[src/rtl/fetch_stage_if.sv]
// rtl/fetch_stage_if.sv - fetch stage bus: pc control, program memory data, redirect and decode handshake
interface fetch_stage_if #(
    parameter int ADDR_WIDTH  = 8,
    parameter int INSTR_WIDTH = 16
);
    logic [ADDR_WIDTH-1:0]  pc_addr;
    logic [INSTR_WIDTH-1:0] mem_dout;
    logic                   pc_inc;
    logic                   pc_jmp;
    logic [ADDR_WIDTH-1:0]  pc_addrin;
    logic                   br_req;
    logic [ADDR_WIDTH-1:0]  br_target;
    logic [INSTR_WIDTH-1:0] instr;
    logic [ADDR_WIDTH-1:0]  instr_pc;
    logic                   instr_valid;
    logic                   instr_ready;

    // Fetch stage side
    modport master (
        input  pc_addr, mem_dout, br_req, br_target, instr_ready,
        output pc_inc, pc_jmp, pc_addrin, instr, instr_pc, instr_valid
    );

    // Environment side: pc, program memory, decode/execute
    modport slave (
        output pc_addr, mem_dout, br_req, br_target, instr_ready,
        input  pc_inc, pc_jmp, pc_addrin, instr, instr_pc, instr_valid
    );
endinterface

[src/rtl/fetch_stage.sv]
// rtl/fetch_stage.sv - instruction fetch with one-cycle memory latency tracking and 2-entry output queue
module fetch_stage #(
    parameter int ADDR_WIDTH  = 8,
    parameter int INSTR_WIDTH = 16
) (
    input  logic          clk,
    input  logic          rst,
    input  logic          en,
    fetch_stage_if.master bus
);

    logic [1:0]             count_q, count_d;
    logic                   rd_ptr_q, rd_ptr_d;
    logic                   wr_ptr_q, wr_ptr_d;
    logic                   inflight_vld_q, inflight_vld_d;
    logic [ADDR_WIDTH-1:0]  inflight_pc_q, inflight_pc_d;
    logic [INSTR_WIDTH-1:0] fifo_instr_q [2];
    logic [ADDR_WIDTH-1:0]  fifo_pc_q    [2];

    logic       redirect;
    logic       has_data;
    logic       pop;
    logic       push;
    logic       issue;
    logic [2:0] credit;

    // Redirect is meaningless while the block is being reset
    assign redirect = bus.br_req && !rst;
    assign has_data = (count_q != 2'd0) && !rst;

    // Slots committed after this edge: buffered words, minus the one leaving, plus the one in flight.
    // The instr_ready -> pc_inc path is deliberate so a draining queue keeps issuing every cycle.
    assign pop    = bus.instr_valid && bus.instr_ready;
    assign credit = {1'b0, count_q} + {2'b00, inflight_vld_q} - {2'b00, pop};
    assign issue  = en && !redirect && !rst && (credit < 3'd2);

    // A word returning from a pre-redirect read is dropped
    assign push = inflight_vld_q && !redirect;

    assign bus.pc_inc      = issue;
    assign bus.pc_jmp      = redirect;
    assign bus.pc_addrin   = redirect ? bus.br_target : '0;
    assign bus.instr_valid = has_data && !redirect;
    assign bus.instr       = has_data ? fifo_instr_q[rd_ptr_q] : '0;
    assign bus.instr_pc    = has_data ? fifo_pc_q[rd_ptr_q]    : '0;

    // Next-state for queue bookkeeping and the in-flight read tracker
    always_comb begin
        count_d        = count_q;
        rd_ptr_d       = rd_ptr_q;
        wr_ptr_d       = wr_ptr_q;
        inflight_vld_d = issue;
        inflight_pc_d  = issue ? bus.pc_addr : inflight_pc_q;
        if (redirect) begin
            count_d  = 2'd0;
            rd_ptr_d = 1'b0;
            wr_ptr_d = 1'b0;
        end else begin
            count_d  = count_q + {1'b0, push} - {1'b0, pop};
            rd_ptr_d = rd_ptr_q ^ pop;
            wr_ptr_d = wr_ptr_q ^ push;
        end
    end

    // State registers; reset discards both queued and in-flight words
    always_ff @(posedge clk) begin
        if (rst) begin
            count_q        <= 2'd0;
            rd_ptr_q       <= 1'b0;
            wr_ptr_q       <= 1'b0;
            inflight_vld_q <= 1'b0;
            inflight_pc_q  <= '0;
        end else begin
            count_q        <= count_d;
            rd_ptr_q       <= rd_ptr_d;
            wr_ptr_q       <= wr_ptr_d;
            inflight_vld_q <= inflight_vld_d;
            inflight_pc_q  <= inflight_pc_d;
        end
    end

    // Queue storage: capture memory data with the address it was read from
    always_ff @(posedge clk) begin
        if (rst) begin
            fifo_instr_q[0] <= '0;
            fifo_instr_q[1] <= '0;
            fifo_pc_q[0]    <= '0;
            fifo_pc_q[1]    <= '0;
        end else if (push) begin
            fifo_instr_q[wr_ptr_q] <= bus.mem_dout;
            fifo_pc_q[wr_ptr_q]    <= inflight_pc_q;
        end
    end

endmodule

[src/flat_wrapper.sv]
// flat-port wrapper written by rule: the top's interface ports become plain ports
module fetch_stage_flat 
#(
    parameter int ADDR_WIDTH  = 8,
    parameter int INSTR_WIDTH = 16
)
  (clk, rst, en, bus_pc_addr, bus_mem_dout, bus_br_req, bus_br_target, bus_instr_ready, bus_pc_inc, bus_pc_jmp, bus_pc_addrin, bus_instr, bus_instr_pc, bus_instr_valid);
  fetch_stage_if #(.ADDR_WIDTH(ADDR_WIDTH), .INSTR_WIDTH(INSTR_WIDTH)) bus_i ();
  input  logic clk;
  input  logic rst;
  input  logic en;
  input wire logic [$bits(bus_i.pc_addr)-1:0] bus_pc_addr;
  input wire logic [$bits(bus_i.mem_dout)-1:0] bus_mem_dout;
  input wire logic [$bits(bus_i.br_req)-1:0] bus_br_req;
  input wire logic [$bits(bus_i.br_target)-1:0] bus_br_target;
  input wire logic [$bits(bus_i.instr_ready)-1:0] bus_instr_ready;
  output wire logic [$bits(bus_i.pc_inc)-1:0] bus_pc_inc;
  output wire logic [$bits(bus_i.pc_jmp)-1:0] bus_pc_jmp;
  output wire logic [$bits(bus_i.pc_addrin)-1:0] bus_pc_addrin;
  output wire logic [$bits(bus_i.instr)-1:0] bus_instr;
  output wire logic [$bits(bus_i.instr_pc)-1:0] bus_instr_pc;
  output wire logic [$bits(bus_i.instr_valid)-1:0] bus_instr_valid;
  assign bus_i.pc_addr = bus_pc_addr;
  assign bus_i.mem_dout = bus_mem_dout;
  assign bus_i.br_req = bus_br_req;
  assign bus_i.br_target = bus_br_target;
  assign bus_i.instr_ready = bus_instr_ready;
  assign bus_pc_inc = bus_i.pc_inc;
  assign bus_pc_jmp = bus_i.pc_jmp;
  assign bus_pc_addrin = bus_i.pc_addrin;
  assign bus_instr = bus_i.instr;
  assign bus_instr_pc = bus_i.instr_pc;
  assign bus_instr_valid = bus_i.instr_valid;
  fetch_stage #(.ADDR_WIDTH(ADDR_WIDTH), .INSTR_WIDTH(INSTR_WIDTH)) u_core (.clk(clk), .rst(rst), .en(en), .bus(bus_i));
endmodule
[config.mk]
export PLATFORM = asap7
export DESIGN_NAME = fetch_stage_flat
export DESIGN_NICKNAME = d
export VERILOG_FILES = /design/src/rtl/fetch_stage_if.sv /design/src/rtl/fetch_stage.sv /design/src/flat_wrapper.sv
export SDC_FILE = /design/constraint.sdc
export NUM_CORES = 1
export LEC_CHECK = 0
export BUFFER_PORTS_ARGS = -buffer_cell BUFx2_ASAP7_75t_R
export CELL_PAD_IN_SITES_DETAIL_PLACEMENT = 0
export CELL_PAD_IN_SITES_GLOBAL_PLACEMENT = 1
export CORE_UTILIZATION = 35
export CORNER = TC
export DETAILED_ROUTE_END_ITERATION = 8
export PLACE_DENSITY_LB_ADDON = 0.05
export SYNTH_ARGS = -nofsm -noshare
export SYNTH_HDL_FRONTEND = slang
export SYNTH_SLANG_ARGS = --single-unit
[constraint.sdc]
# times in ps, capacitances in fF
create_clock -name clk -period 290 [get_ports clk]
set_clock_uncertainty 20 [all_clocks]
set_input_delay 72.5 -clock clk [delete_from_list [all_inputs] [get_ports clk]]
set_output_delay 72.5 -clock clk [all_outputs]
set_load 2 [all_outputs]
[asap7_excerpts/config.mk]
# From asap7/config.mk (excerpt)
# A value set with ?= is a default, which the design's own settings replace.
export DONT_USE_CELLS          = *x1p*_ASAP7* *xp*_ASAP7*
export DONT_USE_CELLS          += SDF* ICG*
export PLACE_DENSITY ?= 0.60
export MIN_ROUTING_LAYER       ?= M2
export MIN_CLK_ROUTING_LAYER   ?= M4
export MAX_ROUTING_LAYER       ?= M7
[asap7_excerpts/tech.lef]
# From asap7/lef/asap7_tech_1x_201209.lef (excerpt)
LAYER M2
  TYPE ROUTING ;
  DIRECTION HORIZONTAL ;
  WIDTH 0.018 ;
  PITCH 0.045 0.036 ;
END M2
LAYER M3
  TYPE ROUTING ;
  DIRECTION VERTICAL ;
  PITCH 0.036 ;
  WIDTH 0.018 ;
END M3
LAYER M4
  TYPE ROUTING ;
  DIRECTION HORIZONTAL ;
  PITCH 0.048 ;
  WIDTH 0.024 ;
END M4
LAYER M5
  TYPE ROUTING ;
  DIRECTION VERTICAL ;
  PITCH 0.048 ;
  WIDTH 0.024 ;
END M5
LAYER M6
  TYPE ROUTING ;
  DIRECTION HORIZONTAL ;
  PITCH 0.064 ;
  WIDTH 0.032 ;
END M6
LAYER M7
  TYPE ROUTING ;
  DIRECTION VERTICAL ;
  PITCH 0.064 ;
  WIDTH 0.032 ;
  TYPE ROUTING ;
  DIRECTION VERTICAL ;
END M7
# From asap7/lef/asap7sc7p5t_28_R_1x_220121a.lef (excerpt)
SITE asap7sc7p5t
  CLASS CORE ;
  SIZE 0.054 BY 0.270 ;
END asap7sc7p5t
[asap7_excerpts/setRC.tcl]
# From asap7/setRC.tcl (excerpt)
# Resistance in kohm and capacitance in fF, per um of wire. Final timing uses extracted values instead.
set_layer_rc -layer M2 -resistance 4.62311E-02 -capacitance 1.84542E-01
set_layer_rc -layer M3 -resistance 3.63251E-02 -capacitance 1.53955E-01
set_layer_rc -layer M4 -resistance 2.03083E-02 -capacitance 1.89434E-01
set_layer_rc -layer M5 -resistance 1.93005E-02 -capacitance 1.71593E-01
set_layer_rc -layer M6 -resistance 1.18619E-02 -capacitance 1.76146E-01
set_layer_rc -layer M7 -resistance 1.25311E-02 -capacitance 1.47030E-01
set_wire_rc -signal -resistance 3.23151E-02 -capacitance 1.73323E-01
set_wire_rc -clock -resistance 5.13971E-02 -capacitance 1.44549E-01
[asap7_excerpts/cells.lib]
/* Excerpt of the cell library that the flow read, with its values unchanged. It holds, for a
   selection of cell families, the type with the most total area after synthesis of run 1. It also
   covers part of the worst setup path after layout of run 1. Some of that path's arcs have their
   delay table, in full. Further tables are examples, with their first few index points only. All
   files have the units and conditions of the first. Other cells, attributes and tables are omitted.
   */
/* asap7/lib/NLDM/asap7sc7p5t_INVBUF_RVT_TT_nldm_220122.lib.gz */
library (asap7sc7p5t_INVBUF_RVT_TT_nldm_211120) {
  delay_model : table_lookup;
  capacitive_load_unit (1,ff);
  leakage_power_unit : "1pW";
  time_unit : "1ps";
  voltage_unit : "1V";
  nom_temperature : 25;
  nom_voltage : 0.7;
  operating_conditions (PVT_0P7V_25C) {
    process : 1;
    temperature : 25;
    voltage : 0.7;
  }
  lu_table_template (delay_template_7x7_x1) {
    variable_1 : input_net_transition;
    variable_2 : total_output_net_capacitance;
  }
  cell (BUFx6f_ASAP7_75t_R) {
    area : 0.1458;
    pin (Y) {
      direction : output;
      function : "A";
      timing () {
        related_pin : "A";
        timing_sense : positive_unate;
        timing_type : combinational;
        cell_fall (delay_template_7x7_x1) {
          index_1 ("5, 10, 20, 40, 80, 160, 320");
          index_2 ("2.88, 5.76, 11.52, 23.04, 46.08, 92.16, 184.32");
          values ( \
            "15.8558, 18.1043, 21.8641, 28.5753, 41.4033, 66.7055, 117.228", \
            "17.6858, 19.9362, 23.7036, 30.4251, 43.2495, 68.5685, 119.083", \
            "21.2604, 23.4789, 27.2467, 33.9522, 46.7578, 72.028, 122.543", \
            "27.2737, 29.6023, 33.501, 40.2615, 53.0502, 78.4474, 128.971", \
            "35.5785, 38.1133, 42.1747, 49.1103, 61.9839, 87.2891, 137.748", \
            "46.8189, 49.6562, 54.0969, 61.3466, 74.2953, 99.6163, 150.213", \
            "62.2754, 65.5446, 70.569, 78.3292, 91.6669, 116.761, 167" \
          );
        }
      }
    }
    pin (A) {
      direction : input;
      capacitance : 1.20287;
      rise_capacitance : 1.20169;
      fall_capacitance : 1.20287;
    }
  }
  cell (INVx1_ASAP7_75t_R) {
    area : 0.04374;
    leakage_power () {
      value : 51.1588;
    }
    pin (Y) {
      direction : output;
      function : "!A";
    }
    pin (A) {
      direction : input;
      capacitance : 0.619928;
      rise_capacitance : 0.619928;
      fall_capacitance : 0.619647;
    }
  }
}
/* asap7/lib/NLDM/asap7sc7p5t_OA_RVT_TT_nldm_211120.lib.gz */
library (asap7sc7p5t_OA_RVT_TT_nldm_211120) {
  cell (OA211x2_ASAP7_75t_R) {
    area : 0.11664;
    leakage_power () {
      value : 158.446;
    }
    pin (Y) {
      direction : output;
      function : "(A1 * B * C) + (A2 * B * C)";
    }
    pin (A1) {
      direction : input;
      capacitance : 0.488092;
      rise_capacitance : 0.483123;
      fall_capacitance : 0.488092;
    }
    pin (A2) {
      direction : input;
      capacitance : 0.516908;
      rise_capacitance : 0.516651;
      fall_capacitance : 0.516908;
    }
    pin (B) {
      direction : input;
      capacitance : 0.393812;
      rise_capacitance : 0.393812;
      fall_capacitance : 0.387549;
    }
    pin (C) {
      direction : input;
      capacitance : 0.404454;
      rise_capacitance : 0.404454;
      fall_capacitance : 0.395856;
    }
  }
}
/* asap7/lib/NLDM/asap7sc7p5t_SEQ_RVT_TT_nldm_220123.lib */
library (asap7sc7p5t_SEQ_RVT_TT_nldm_220123) {
  lu_table_template (delay_template_7x7) {
    variable_1 : input_net_transition;
    variable_2 : total_output_net_capacitance;
  }
  power_lut_template (passive_power_template_7x1) {
    variable_1 : input_transition_time;
  }
  cell (DFFHQNx1_ASAP7_75t_R) {
    area : 0.2916;
    leakage_power () {
      value : 229.737;
    }
    pin (QN) {
      direction : output;
      function : "IQN";
      timing () {
        related_pin : "CLK";
        timing_sense : non_unate;
        timing_type : rising_edge;
        cell_rise (delay_template_7x7) {
          index_1 ("5, 10, 20, 40, 80, 160, 320");
          index_2 ("0.72, 1.44, 2.88, 5.76, 11.52, 23.04, 46.08");
          values ( \
            "46.8856, 51.7585, 59.6949, 73.0025, 96.6372, 142.289, 233.065", \
            "48.6113, 53.4897, 61.4278, 74.7336, 98.3684, 144.016, 234.801", \
            "51.8696, 56.7494, 64.6866, 77.9935, 101.628, 147.28, 238.056", \
            "57.2704, 62.1524, 70.0953, 83.3979, 107.046, 152.682, 243.462", \
            "64.7174, 69.5804, 77.5282, 90.8352, 114.478, 160.117, 250.894", \
            "74.8327, 79.7006, 87.6505, 100.964, 124.6, 170.263, 261.046", \
            "88.0252, 92.9301, 100.866, 114.184, 137.832, 183.475, 274.383" \
          );
        }
      }
    }
    pin (CLK) {
      direction : input;
      capacitance : 0.474736;
      rise_capacitance : 0.474467;
      fall_capacitance : 0.474736;
      internal_power () {
        when : "(!D * !QN)";
        fall_power (passive_power_template_7x1) {
          index_1 ("5, 10");
          values ( \
            "0.573837, 0.570405" \
          );
        }
      }
    }
    pin (D) {
      direction : input;
      capacitance : 0.558822;
      rise_capacitance : 0.558822;
      fall_capacitance : 0.555706;
    }
    ff (IQN,IQNN) {
      clocked_on : "CLK";
      next_state : "!D";
    }
  }
}
/* asap7/lib/NLDM/asap7sc7p5t_SIMPLE_RVT_TT_nldm_211120.lib.gz */
library (asap7sc7p5t_SIMPLE_RVT_TT_nldm_211120) {
  cell (AND3x1_ASAP7_75t_R) {
    area : 0.08748;
    leakage_power () {
      value : 100.76;
    }
    pin (Y) {
      direction : output;
      function : "(A * B * C)";
    }
    pin (A) {
      direction : input;
      capacitance : 0.589755;
      rise_capacitance : 0.589102;
      fall_capacitance : 0.589755;
    }
    pin (B) {
      direction : input;
      capacitance : 0.553015;
      rise_capacitance : 0.553015;
      fall_capacitance : 0.541101;
    }
    pin (C) {
      direction : input;
      capacitance : 0.55229;
      rise_capacitance : 0.55229;
      fall_capacitance : 0.539277;
    }
  }
  cell (NAND2x1_ASAP7_75t_R) {
    area : 0.08748;
    leakage_power () {
      value : 91.2355;
    }
    pin (Y) {
      direction : output;
      function : "(!A) + (!B)";
    }
    pin (A) {
      direction : input;
      capacitance : 0.990183;
      rise_capacitance : 0.990183;
      fall_capacitance : 0.953971;
    }
    pin (B) {
      direction : input;
      capacitance : 0.990331;
      rise_capacitance : 0.988843;
      fall_capacitance : 0.990331;
    }
  }
}
## Word level (Yosys, flattened, before mapping)

Memory sizes are Yosys's and may differ from the RTL's. A register that Yosys moved wholly into a read port is not among the register bits.
Index checks and enable logic that the tools add are counted.

| cells by class | value |
|---|---|
| $add $sub $neg | 4 |
| magnitude comparators | 1 |
| mux-type cells | 16 |
| bitwise logic cells | 2 |
| reductions and logical operators | 14 |

Operator list:

| kind | count |
|---|---|
| 16-bit 2-to-1 mux | 2 |
| 8-bit 2-to-1 mux | 3 |
| 16-bit OR reduction | 1 |
| 1-bit 2-to-1 mux | 11 |
| 1-bit logical AND | 8 |
| 8-bit OR reduction | 1 |
| 2-bit by 1-bit adder with 3-bit output | 1 |
| 3-bit by 2-bit less-than comparator with 1-bit output, second input constant | 1 |
| 3-bit by 1-bit subtractor with 3-bit output | 1 |
| 2-bit by 1-bit adder with 2-bit output | 1 |
| 1-bit zero test | 2 |
| 2-bit nonzero test | 1 |
| 2-bit OR reduction | 1 |
| 2-bit by 1-bit subtractor with 2-bit output | 1 |
| 1-bit bitwise XOR | 2 |

| storage, ports and cells | value |
|---|---|
| register bits after elaboration | 13 |
| memory bits (writable) | 48 |
| input bits | 37 |
| output and inout bits | 35 |
| word-level logic and storage cells | 44 |
| memories kept | 2 |

Memory list:

| name | depth | width | rd ports | clocked after Yosys merged registers in | wr ports | RTL line | text |
|---|---|---|---|---|---|---|---|
| u_core.fifo_instr_q | 2 | 16 | 1 | 1 | 2 | fetch_stage.sv:17 | `logic [INSTR_WIDTH-1:0] fifo_instr_q [2];` |
| u_core.fifo_pc_q | 2 | 8 | 1 | 1 | 2 | fetch_stage.sv:18 | `logic [ADDR_WIDTH-1:0] fifo_pc_q [2];` |

## Logic depth before layout (Yosys ltp)

Gate-level depths: netlist of run 1.

| logic depth | value |
|---|---|
| depth in word-level cells | 9 |
| depth in mapped cells | 7 |
| gate-level depth less buffers | 4 |

## Least setup slack after synthesis of run 1

Ideal clock, no wire load.

| timing | value |
|---|---|
| path kind | in2out |
| start point | input rst |
| end point | output bus_pc_addrin[6] |
| arrival time | 194.6 ps |
| required time | 197.5 ps |
| slack | 2.9 ps |
| stages | 4 |
| buffers on the path | 2 |
| path through | BUFx2 INVx1 BUFx2 AND3x1 |

| on the way | value |
|---|---|
| cells in the longest elaborated chain, start to end | 3 |

Ends and longest elaborated chain:

| item | RTL line | text |
|---|---|---|
| start: declaration | flat_wrapper.sv:10 | `input logic rst;` |
| 1-bit zero test | fetch_stage.sv:28 | `assign redirect = bus.br_req && !rst;` |
| 1-bit logical AND | fetch_stage.sv:28 |  |
| 8-bit 2-to-1 mux | fetch_stage.sv:42 | `assign bus.pc_addrin = redirect ? bus.br_target : '0;` |
| end: declaration | flat_wrapper.sv:19 | `output wire logic [$bits(bus_i.pc_addrin)-1:0] bus_pc_addrin;` |

Every way passes these cells.

## Worst setup path after layout of run 1

| timing | value |
|---|---|
| start point | register u_core.count_q[1] |
| end point | output bus_instr[15] |

| on the way | value |
|---|---|
| cells in the longest elaborated chain, start to end | 3 |

Ends and longest elaborated chain:

| item | RTL line | text |
|---|---|---|
| start: declaration | fetch_stage.sv:12 | `logic [1:0] count_q, count_d;` |
| start signal: assignment | fetch_stage.sv:74 | `count_q <= count_d;` |
| 2-bit nonzero test | fetch_stage.sv:29 | `assign has_data = (count_q != 2'd0) && !rst;` |
| 1-bit logical AND | fetch_stage.sv:29 |  |
| 16-bit 2-to-1 mux | fetch_stage.sv:44 | `assign bus.instr = has_data ? fifo_instr_q[rd_ptr_q] : '0;` |
| end: declaration | flat_wrapper.sv:20 | `output wire logic [$bits(bus_i.instr)-1:0] bus_instr;` |

Every way passes these cells.

## Cells and area after synthesis of run 1, for the excerpt's cell types

Cells by type:

| cell type | count | area of all instances (um2) |
|---|---|---|
| DFFHQNx1 | 61 | 17.788 |
| NAND2x1 | 44 | 3.849 |
| OA211x2 | 24 | 2.799 |
| AND3x1 | 26 | 2.274 |
| INVx1 | 44 | 1.925 |
| BUFx6f | 3 | 0.437 |
| types not in the excerpt (20) | 110 | 11.212 |
| all cells | 312 | 40.285 |

## Slew, load and delay along the final worst setup path of run 1

With extracted wires. A load is pins plus wire; the timer also models wire resistance, so a delay can differ from the table's value at that load.

| start of the path | value |
|---|---|
| path kind | reg2out |
| clock arrival at the launching flip-flop | 60.7 ps |

Arc by arc:

| cell type | pins | edges | input wire delay (ps) | input slew (ps) | output load (fF) | cell delay (ps) | arrival at the output (ps) |
|---|---|---|---|---|---|---|---|
| DFFHQNx1 | CLK->QN | rise->rise | 0.0 | 20.9 | 3.38 | 67.1 | 127.8 |
| AOI21x1 | A2->Y | rise->fall | 0.4 | 42.1 | 2.88 | 22.0 | 150.2 |
| BUFx6f | A->Y | fall->fall | 0.3 | 27.7 | 7.41 | 26.0 | 176.6 |
| OA211x2 | B->Y | fall->fall | 1.9 | 15.9 | 1.71 | 39.4 | 217.9 |
| BUFx6f | A->Y | fall->fall | 0.3 | 16.5 | 2.18 | 19.4 | 237.6 |

| end of the path | value |
|---|---|
| arrival time | 237.9 ps |
| required time | 197.5 ps |
| slack | -40.4 ps |

==> metrics list, run 1 <==
- The flow ran to the end, but the final reports show violations.
* Failing checks: negative setup slack
- Overflow left after global routing: 0
* Hold Path Origin: bus_pc_addr[4]
* Starting utilization of the core area: 35.78%
- Maximum number of buffers from clock root to sink: 2
* Area growth from synthesis to layout: 29.75%
- Crit path time final: 330.4 ps
* Post-route DRC: 0
- Accumulated negative setup slack: -976.6 ps
- The synthesized netlist devotes 22.51% of its cell area to compound gates.
- Net total in the final layout: 430
- The die covers 162.0 µm².
- Cell Rows: 39
* Fin. Hold Viols: 0
- The via count of the first global-routing pass came to 2,872.
* Maximum capacitance violations: 0
* Largest net degree at the start of global routing: 34
- In the final layout, the share of cells above drive strength 1 is 37.44%.
- Before CTS, the worst setup slack after placement is -11.09 ps.
- Overall power after layout: 567.2 µW
- The library cell used most frequently in the layout, excluding fill and tap cells, is DFFHQNx1.
- After layout, the worst setup slack is -40.37 ps.
* Die height: 12.73 µm
- Clock slew seen by the registers of the worst setup and hold paths: 23 ps
- After layout, the worst path uses 113.9% of the clock period.
- The congestion estimate from routability-driven global placement came to 0.5155.
- After synthesis, flip-flops and latches occupy 44.15% of the total area.
* Clock sink count: 61
- Number of CTS-inserted buffers: 9
* Routed length per instance: 1.771 µm
- The worst-case IR drop observed on VDD is 7111 µV.
- Of the post-synthesis cell area, the dominant cell type holds 44.15%.
- Setup violations, final: 26
- Global routing used 6.525% of the available tracks.
- For this run, the number of Yosys warnings is 1.
- Of the total synthesized cell area, the portion taken by AND, OR, NAND and NOR gates is 22.04%.
* Post-Route Utilization: 46.43%
- Filler Cell Count: 602
* Setup CP Type: reg2out
* Clock tree from TritonCTS: done
- For the worst-skew pair, the clock arrives at the later sink with an insertion delay of 62 ps.
- Dividing total power by cell area gives a power density of 10,850 mW/mm².
- Sum of M4 wire segment lengths after detailed routing: 52 µm
* Nets in the synthesized netlist: 349
- A synthesized cell averages 0.1291 µm².
* Class of the worst hold path: in2reg
- For this design, the CTS-stage hold fixing added 0 buffers.
- Crit-path max FO: 13
* Worst-case register-to-register setup slack: 31 ps
- The count of nets left with antenna violations once routing finished came out at 0.
- DFFHQNx1 takes more of the synthesized area than any other cell.
* Total number of vias: 2,932
- The signal on the critical path passes through AOI21x1, BUFx6f, OA211x2, BUFx6f.
- Depth of the CTS H-tree: 3
- Synthesis-stage register bit count: 61
* Final Max Tran Viols: 0
- Data required time at the worst endpoint: 198 ps
- Mapped cell area: 40.29 µm²
- The first detailed-routing pass took 3 iterations.
- Wire length on M2: 339 µm
- After synthesis, the cell types taking the most area are DFFHQNx1 44%, NAND2x1 9.6%, OA211x2 6.9%.
- Headroom to the max-slew limit came out at 65.21%.
- The floorplan step defined a core boundary enclosing 112.6 µm².
* DRC marker count from the first detailed-route iteration: 44
* Critical R2R Launch: u_core.count_q[1]
* Static Leak: 57.41 nW
* Port Buf Inserts: 71
- Based on the critical path, the design can be clocked at up to 3027 MHz.
- The root buffer cell chosen for the clock tree is BUFx4.
- Cell repeated most along the worst path: BUFx6f
- The library cells used most frequently in the layout, excluding fill and tap cells, are 60 x DFFHQNx1, 46 x BUFx2, 44 x INVx1, 44 x NAND2x1, 29 x BUFx6f.
- In the synthesized netlist, the number of instances is 312.
* Cell area reported after detailed placement: 47.60 µm²
- Slowest library cell on the worst path: DFFHQNx1
- Measured slew at the worst slew-check pin: 111.3 ps
* Critical path startpoint category: register
- 0 antenna diodes ended up in the layout.
- Setup repair after global routing could not meet its margin everywhere.
- In the routed layout, each cell is associated on average with a via count of 6.160.
* Total non-filler cell area in the finished layout: 52.27 µm²
- Largest family of logic cells by synthesized area: compound AO/OA/AOI/OAI gates
* Wire length of the first global-routing pass: 1.347 mm
* First element of the critical path: u_core.count_q[1]
* Signal arrival time at the worst endpoint: 238 ps
* Total routed wirelength: 843 µm
- The synthesized netlist devotes 0.7962% of its cell area to XOR and XNOR gates.
- Chip Width: 12.73 µm
* Num ports: 72
* Half-perimeter wire length after detailed placement: 585.3 µm
- The worst setup path is captured at a primary output.
* Longest individual stage delay on the worst path: 67 ps
- Netlist cell types: 26
- Adder and majority gate portion of the synthesized area: 0%
- Routed length on M3: 405 µm
[kinds of logic after synthesis]
| family | after synthesis |
|---|---|
| DFF | 61 |
| buffers and inverters | 69 |
| xor gates and xnor gates | 2 |
| AOI/OAI and AO/OA | 80 |
| and+or+nand+nor | 100 |
[timing repair]
action	4_1_cts	5_1_grt
resized for setup	39	11
pin swaps	0	0
setup buffers	3	1
endpoints found under the setup margin	26	26
[routing by layer]
| layer | vias to the layer above | global-route usage [%] | part of all wire [%] |
|---|---|---|---|
| M1 | 1231 | - | - |
| M2 | 1534 | 13.75 | 40 |
| M3 | 114 | 12.72 | 48 |
| M4 | 53 | 2.930 | 6.2 |
| M5 | 0 | 2.648 | 5.3 |
| M6 | 0 | 0 | 0 |
| M7 | - | 0 | 0 |
[critical path: cells and delay by family, from the launching register on]
family                 cells  cell delay, ps
flip-flops                 1              67
buffers and inverters      2              45
AO/OA/AOI/OAI              2              61
[area by class of cell]
cell class,instances,area [µm²],share of cell area [%]
multi-input cells,182,18.27,34.95
clock inverters,2,0.1458,0.2789
well taps,78,2.274,4.351
flip-flops and latches,61,17.80,34.06
inverters,44,1.925,3.682
clock buffers,14,2.508,4.798
repair buffers,95,9.346,17.88
[cell usage after synthesis]
cell type / n
AND2x2: 5
AND3x1: 26
AND4x1: 3
AO21x1: 17
AO21x2: 1
AO32x1: 16
AOI211x1: 1
AOI21x1: 1
BUFx12f: 1
BUFx2: 18
BUFx3: 2
BUFx4f: 1
BUFx6f: 3
DFFHQNx1: 61
INVx1: 44
NAND2x1: 44
NOR2x2: 1
OA211x2: 24
OA21x2: 3
OAI21x1: 9
OAI22x1: 8
OR2x2: 1
OR3x1: 18
OR4x1: 2
XNOR2x2: 1
XOR2x2: 1
[registers in the layout, indices dropped and copies added, names as in the netlist]
name / count
u_core.wr_ptr_q: 1
u_core.rd_ptr_q: 1
u_core.fifo_pc_q: 16
u_core.count_q: 2
u_core.inflight_vld_q: 1
u_core.fifo_instr_q: 32
u_core.inflight_pc_q: 8
[power breakdown]
group | total [mW] | switching, mW | internal, mW | leakage (nW)
Clock | 0.274 | 0.0956 | 0.179 | 3.75
Combinational | 0.0361 | 0.0188 | 0.0173 | 40.2
Sequential | 0.257 | 0.00379 | 0.253 | 13.5
[per-stage QoR]
stage | cells | hold slack, ps
floorplan | 312 | 33.44
CTS | 475 | 8.020
global placement | 456 | 34.82
detailed placement | 456 | 34.89
finish | 476 | 10.28
global route | 476 | 5.673
[path summary, 6_finish.rpt]
path                        endpoint  cells after the start
max                    bus_instr[15]                      4
min          u_core.inflight_pc_q[4]                      3
max reg2reg  u_core.inflight_pc_q[5]                      6
min reg2reg   u_core.fifo_pc_q[0][4]                      1
No activity file was read; power rests on OpenSTA's default activity.
==> run 2: changes to the inputs <==
--- a/constraint.sdc
+++ b/constraint.sdc
@@ -5,2 +5,2 @@
 set_output_delay 72.5 -clock clk [all_outputs]
-set_load 2 [all_outputs]
+set_load 1 [all_outputs]
==> metrics list, run 2 (synthesis gave the netlist of run 1 again) <==
- Root buf cell: BUFx4
- Worst setup EP type: primary output
- Diode count: 0 (unchanged)
- Via count of the first global-routing pass: 2,746 (-4.4%)
- The first-iteration detailed-routing DRC count came to 80 (+82%).
- Fmax: 3065 MHz (+1.3%)
- Static Leak: 51.42 nW (-10%)
- The max capacitance violation total came to 0 (unchanged).
* Setup CP Type: reg2out
* Overflow left after global routing: 0 (unchanged)
- The highest layer touched by signal routing is M5.
- The core outline area came to 112.6 µm² (unchanged).
* Maximum number of buffers from clock root to sink: 2 (unchanged)
* Post-Route Hold Slack: 10.91 ps (+0.6323 ps)
- Number of CTS-inserted buffers: 9 (unchanged)
- The DRC violation count after routing came to 0 (unchanged).
* Num ports: 72 (unchanged)
- Cell Pwr Density: 9382 mW/mm² (-14%)
* Source-to-sink clock delay at the later pin of the worst-skew pair: 60 ps (-2 ps)
- Ratio of cells with drive above 1 in the final layout: 38.00% (+0.56 points)
* Accumulated negative setup slack: -843.5 ps (+133.1 ps)
* Signal arrival time at the worst endpoint: 234 ps (-4 ps)
- The slack of the critical path was -36.29 ps (+4.082 ps).
- Failing checks: negative setup slack
- Worst slack at placement: -4.668 ps (+6.421 ps)
* Data required time at the worst endpoint: 198 ps (about the same)
- The count of TritonRoute iterations in the first routing pass was 4 (+1).
- The wire length on M2 came to 351 µm (+3.5%).
- Sum of M4 wire segment lengths after detailed routing: 56 µm (+7.7%)
* RSZ-0062 raised after global routing: yes
- Setup violations, final: 26 (unchanged)
* Fin. Hold Viols: 0 (unchanged)
- The path class of the tightest hold or removal check is in2reg.
- The die area is 162.0 µm² (unchanged).
- The total count of max-transition violations in the final report was 0 (unchanged).
* Hold Path Origin: bus_mem_dout[8]
- The first-pass GRT wire length was 1.358 mm (+0.82%).
* Clock slew seen by the registers of the worst setup and hold paths: 22 ps (about the same)
- Half-perimeter wire length after detailed placement: 577.4 µm (-1.3%)
- The relative slew slack was 66.07% (+0.87 points).
- The area after detailed placement came to 47.87 µm² (+0.55%).
- The effective utilization at floorplan was 35.78% (unchanged).
* Crit path time final: 326.3 ps (-4.082 ps)
- Largest voltage drop on the vdd net: 3983 µV (-44%)
* Crit-path max FO: 25 (+12)
- Port Buf Inserts: 71 (unchanged)
* Filler Cell Count: 633 (+5.1%)
- Routed length on M3: 404 µm (-0.25%)
- The final routed wirelength across all metal layers was 853 µm (+1.2%).
- Tracing the worst setup path back leads to its startpoint at u_core.rd_ptr_q.
- The transition at the pin with the smallest max-transition slack is 108.6 ps (-2.774 ps).
- Commonest non-fill, non-tap cells in the layout: 60 x BUFx2, 60 x DFFHQNx1, 44 x NAND2x1
- Die height: 12.73 µm (unchanged)
- The number of levels in the clock H-tree is 3 (unchanged).
* Hold Buf Count CTS: 0 (unchanged)
* Clock tree from TritonCTS: done
* Top flop regs: u_core.fifo_instr_q x32, u_core.fifo_pc_q x16, u_core.inflight_pc_q x8
- The largest net degree at the start of global routing was 34 (unchanged).
- The number of nets in the layout came to 432 (+0.47%).
- The per-cell routed wire length came to 1.785 µm (+0.76%).
- Post-DRT Antenna Nets: 0 (unchanged)
- Total non-filler cell area in the finished layout: 50.23 µm² (-3.9%)
* Critical path startpoint category: register
* Flip-flop count of the largest register after layout: 32 (unchanged)
- The site row count is 39 (unchanged).
- Crit share post-route: 112.5% (-1.4 points)
- Final weighted congestion in routability-driven placement: 0.5132 (-0.45%)
* Global-route usage over all layers: 6.535% (+0.011 points)
- Area growth from synthesis to layout: 24.68%
- The run finished, with violations left.
* Clock sink count: 61 (unchanged)
* Register containing the most flip-flops in the final layout: u_core.fifo_instr_q
- The mean number of vias per cell was 6.222 (+1.0%).
* Total number of vias: 2,974 (+1.4%)
- In this run the critical register-to-register path is launched from u_core.count_q[0].
* Chip Width: 12.73 µm (unchanged)
==> run 2: cell types whose count changed in the layout (fill, tap and decap cells not counted) <==
cell | previous run | this run
INVx3 | 2 | 3
INVx2 | 0 | 1
BUFx2 | 46 | 60
BUFx6f | 29 | 10
BUFx4f | 0 | 1
BUFx24 | 3 | 0
BUFx10 | 1 | 2
INVx1 | 44 | 43
BUFx3 | 21 | 28
==> run 2: area by class of cell <==
| type | instances | area [µm²] | area share [%] |
|---|---|---|---|
| Tap cell | 78 | 2.274 | 4.528 |
| Inverter | 44 | 1.939 | 3.861 |
| Timing Repair Buffer | 97 | 8.340 | 16.60 |
| Sequential cell | 61 | 17.80 | 35.44 |
| Multi-Input combinational cell | 182 | 18.27 | 36.37 |
| Clock inverter | 3 | 0.2187 | 0.4354 |
| Clock buffer | 13 | 1.385 | 2.758 |
==> run 2: path summary, 6_finish.rpt <==
| kind | slack, ps | cells past startpoint | end |
|---|---|---|---|
| worst max register to register | 30 | 6 | u_core.inflight_pc_q[1] |
| worst min register to register | 35 | 1 | u_core.fifo_pc_q[0][2] |
| worst max-delay path | -36 | 4 | bus_instr[7] |
| worst min-delay path | 11 | 2 | u_core.fifo_instr_q[0][8] |
==> run 2: what timing repair did <==
item,in CTS,in global routing
gates resized for setup,16,3
setup endpoints to repair,34,26
pin swaps,0,1
setup buffers,2,4
==> run 2: power by group <==
part	leakage, nW	total (mW)	internal (mW)	switching (mW)
Sequential	13.5	0.257	0.253	0.00378
Clock	1.88	0.177	0.0870	0.0905
Combinational	36.1	0.0366	0.0181	0.0185
Total	51.4	0.471	0.358	0.113
==> run 2: worst max-delay path, cell delays in order, from the launching register on <==
cell and delay (ps):
DFFHQNx2 67, BUFx10 35, NAND2x1 11, OA211x2 37, BUFx2 21
==> run 2: metal layers <==
layer  up-vias  track usage [%]
M3         135            12.35
M2        1549            14.91
M5           0            2.849
M7           -                0
M4          55            2.026
M6           0                0
M1        1235                -
==> run 2: per-stage QoR <==
stage | instances | util (%) | power [mW]
after floorplan | 312 | - | 0.2880
after global placement | 457 | 42.51 | 0.3035
after detailed placement | 457 | 42.51 | 0.3036
after CTS | 475 | 44.33 | 0.4751
after global routing | 478 | 44.61 | 0.4866
final | 478 | 44.61 | 0.4712
==> run 3: changes to the inputs <==
CELL_PAD_IN_SITES_DETAIL_PLACEMENT = unset   (was 0)
CELL_PAD_IN_SITES_GLOBAL_PLACEMENT = unset   (was 1)
==> metrics list, run 3 (synthesis gave the netlist of run 1 again) <==
- Top flop regs: u_core.fifo_instr_q x32, u_core.fifo_pc_q x16, u_core.inflight_pc_q x8
- In this run the critical register-to-register path is launched from u_core.count_q[0].
- Fmax: 3068 MHz (+0.11%)
* Hold Path Origin: bus_mem_dout[3]
* Maximum number of buffers from clock root to sink: 2 (unchanged)
- Ratio of cells with drive above 1 in the final layout: 37.44% (-0.56 points)
* Number of CTS-inserted buffers: 9 (unchanged)
* Starting utilization of the core area: 35.78% (unchanged)
* Die height: 12.73 µm (unchanged)
- The number of levels in the clock H-tree is 3 (unchanged).
- Status: finished, violations left
- The final RePlAce weighted congestion came to 0.5176 (+0.86%).
- Sum of M4 wire segment lengths after detailed routing: 62 µm (+11%)
* Global-route usage over all layers: 6.580% (+0.045 points)
- Overflow left after global routing: 0 (unchanged)
* Sequential power share: 54.2% (-0.4 points)
- The highest ir drop seen on vdd came to 4898 µV (+23%).
* Clock slew seen by the registers of the worst setup and hold paths: 20 ps (-2 ps)
- Crit path time final: 325.9 ps (-0.3526 ps)
- The worst hold path terminates at u_core.fifo_instr_q[0][3].
* Final worst setup slack: -35.94 ps (+0.3526 ps)
* Accumulated negative setup slack: -837.2 ps (+6.233 ps)
- The post-cts hold buffer count was 0 (unchanged).
- The width of the die came to 12.73 µm (unchanged).
- The core outline area is 112.6 µm² (unchanged).
* Port Buf Inserts: 71 (unchanged)
* Clock tree from TritonCTS: done
- Relative max-transition margin: 64.58% (-1.5 points)
- Worst setup EP type: primary output
* Comb pwr share: 7.7% (about the same)
- The worst hold path belongs to the class in2reg.
* Total number of vias: 2,958 (-0.54%)
- Failing checks: negative setup slack
* DRC marker count from the first detailed-route iteration: 49 (-39%)
- Post-route DRC: 0 (unchanged)
- Diode count: 0 (unchanged)
* Switching power as a share of total power: 22.60% (-1.3 points)
- Signal arrival time at the worst endpoint: 233 ps (about the same)
* Most frequent standard cell in the layout excluding fill and tap cells: BUFx2
- The total number of clock tree sinks was 61 (unchanged).
- Num ports: 72 (unchanged)
- The power per cell area was 9445 mW/mm² (+0.67%).
- FF-to-FF End: u_core.inflight_pc_q[6]
- Routed length per instance: 1.752 µm (-1.8%)
* Post-DRT Antenna Nets: 0 (unchanged)
- The internal power contribution is 367.5 µW (+2.5%).
- The worst setup path is of the reg2out kind.
* Total routed wirelength: 834 µm (-2.2%)
- The first-pass GRT wire length is 1.362 mm (+0.29%).
* Drt first pass iters: 4 (unchanged)
- Register containing the most flip-flops in the final layout: u_core.fifo_instr_q
- The clock latency reported for the late side of the worst-skew pair is 61 ps (about the same).
- The cell leakage power came to 51.73 nW (+0.59%).
- Setup violations, final: 26 (unchanged)
* Cell Rows: 39 (unchanged)
- The transition at the pin with the smallest max-transition slack came to 113.4 ps (+4.788 ps).
- Crit-path max FO: 28 (+12%)
- Maximum capacitance violations: 0 (unchanged)
- Critical path startpoint category: register
- Area of the die: 162.0 µm² (unchanged)
- Hold Path Cell Cnt: 2 (unchanged)
- Net load switching power: 107.3 µW (-4.8%)
- Portion of total power attributed to the clock network: 38.1% (+0.4 points)
* Final Max Tran Viols: 0 (unchanged)
* Fin. Hold Viols: 0 (unchanged)
* Worst r2r path cells: 6 (unchanged)
* Worst slack at placement: 1.783 ps (+6.451 ps)
* Half-perimeter wire length after detailed placement: 571.5 µm (-1.0%)
- Crit share post-route: 112.4% (-0.12 points)
* Worst-case register-to-register setup slack: 30 ps (about the same)
- Vias per cell: 6.214 (-0.12%)
- Wire length on M2: 340 µm (-3.1%)
- The largest net degree at the start of global routing was 34 (unchanged).
- The via count of the first global-routing pass was 2,894 (+5.4%).
* RSZ-0062 raised after global routing: yes
- Root buf cell: BUFx4
- Flip-flop count of the largest register after layout: 32 (unchanged)
* Commonest non-fill, non-tap cells in the layout: 61 x BUFx2, 60 x DFFHQNx1, 44 x INVx1, 44 x NAND2x1, 27 x BUFx3
- Data required time at the worst endpoint: 198 ps (about the same)
- Routed length on M3: 392 µm (-3.0%)
* Net total in the final layout: 430 (-0.46%)
- Area growth from synthesis to layout: 24.79% (about the same)
-- run 3: cell type report --
class                   instances  area (µm²)
flip-flops and latches         61       17.80
clock buffers                  16       1.648
repair buffers                 95       8.354
fillers                       599       62.31
multi-input cells             182       18.27
inverters                      44       1.925
well taps                      78       2.274
-- run 3: power by group through the flow --
stage | Clock [mW] | Combinational [mW] | Sequential [mW]
floorplan | 0 | 0.0212 | 0.267
global placement | 0 | 0.0361 | 0.267
detailed placement | 0 | 0.0362 | 0.267
CTS | 0.185 | 0.0368 | 0.257
global route | 0.193 | 0.0387 | 0.257
finish | 0.181 | 0.0364 | 0.257
-- run 3: per-layer routing --
metal / track usage, % / vias up / part of all wire [%]
M7: 0 / - / 0
M4: 3.125 / 49 / 7.4
M6: 0 / 0 / 0
M5: 2.320 / 0 / 4.7
M2: 14.20 / 1539 / 41
M3: 12.71 / 139 / 47
M1: - / 1231 / -
-- run 3: worst max path at each step --
stage,start,end,slack [ps],cells past startpoint
after floorplan,rst,bus_pc_addrin[6],8,4
after global placement,rst,bus_pc_inc,2,5
after detailed placement,rst,bus_instr[15],2,5
after CTS,u_core.rd_ptr_q,bus_instr[1],-36,4
after global routing,u_core.rd_ptr_q,bus_instr[1],-46,4
final,u_core.rd_ptr_q,bus_instr[6],-36,4
-- run 3: critical path, stage by stage (launching register included) --
cell and delay (ps):
DFFHQNx2 70, BUFx12f 31, NAND2x1 11, OA211x2 37, BUFx2 21
-- run 3: repair_timing --
action,4_1_cts,5_1_grt
cloned,0,0
setup endpoints to repair,26,26
setup buffers,4,2
resized for setup,15,8
pin swaps,2,2
-- run 3: per-stage QoR --
stage | utilization [%] | hold slack [ps] | instances | cell area (µm²) | power, mW
floorplan | - | 33.44 | 312 | 40.28 | 0.2880
global placement | 42.39 | 34.68 | 456 | 47.72 | 0.3035
detailed placement | 42.39 | 34.60 | 456 | 47.72 | 0.3035
CTS | 44.44 | 10.28 | 476 | 50.04 | 0.4790
global route | 44.65 | 7.795 | 476 | 50.27 | 0.4888
finish | 44.65 | 11.41 | 476 | 50.27 | 0.4748
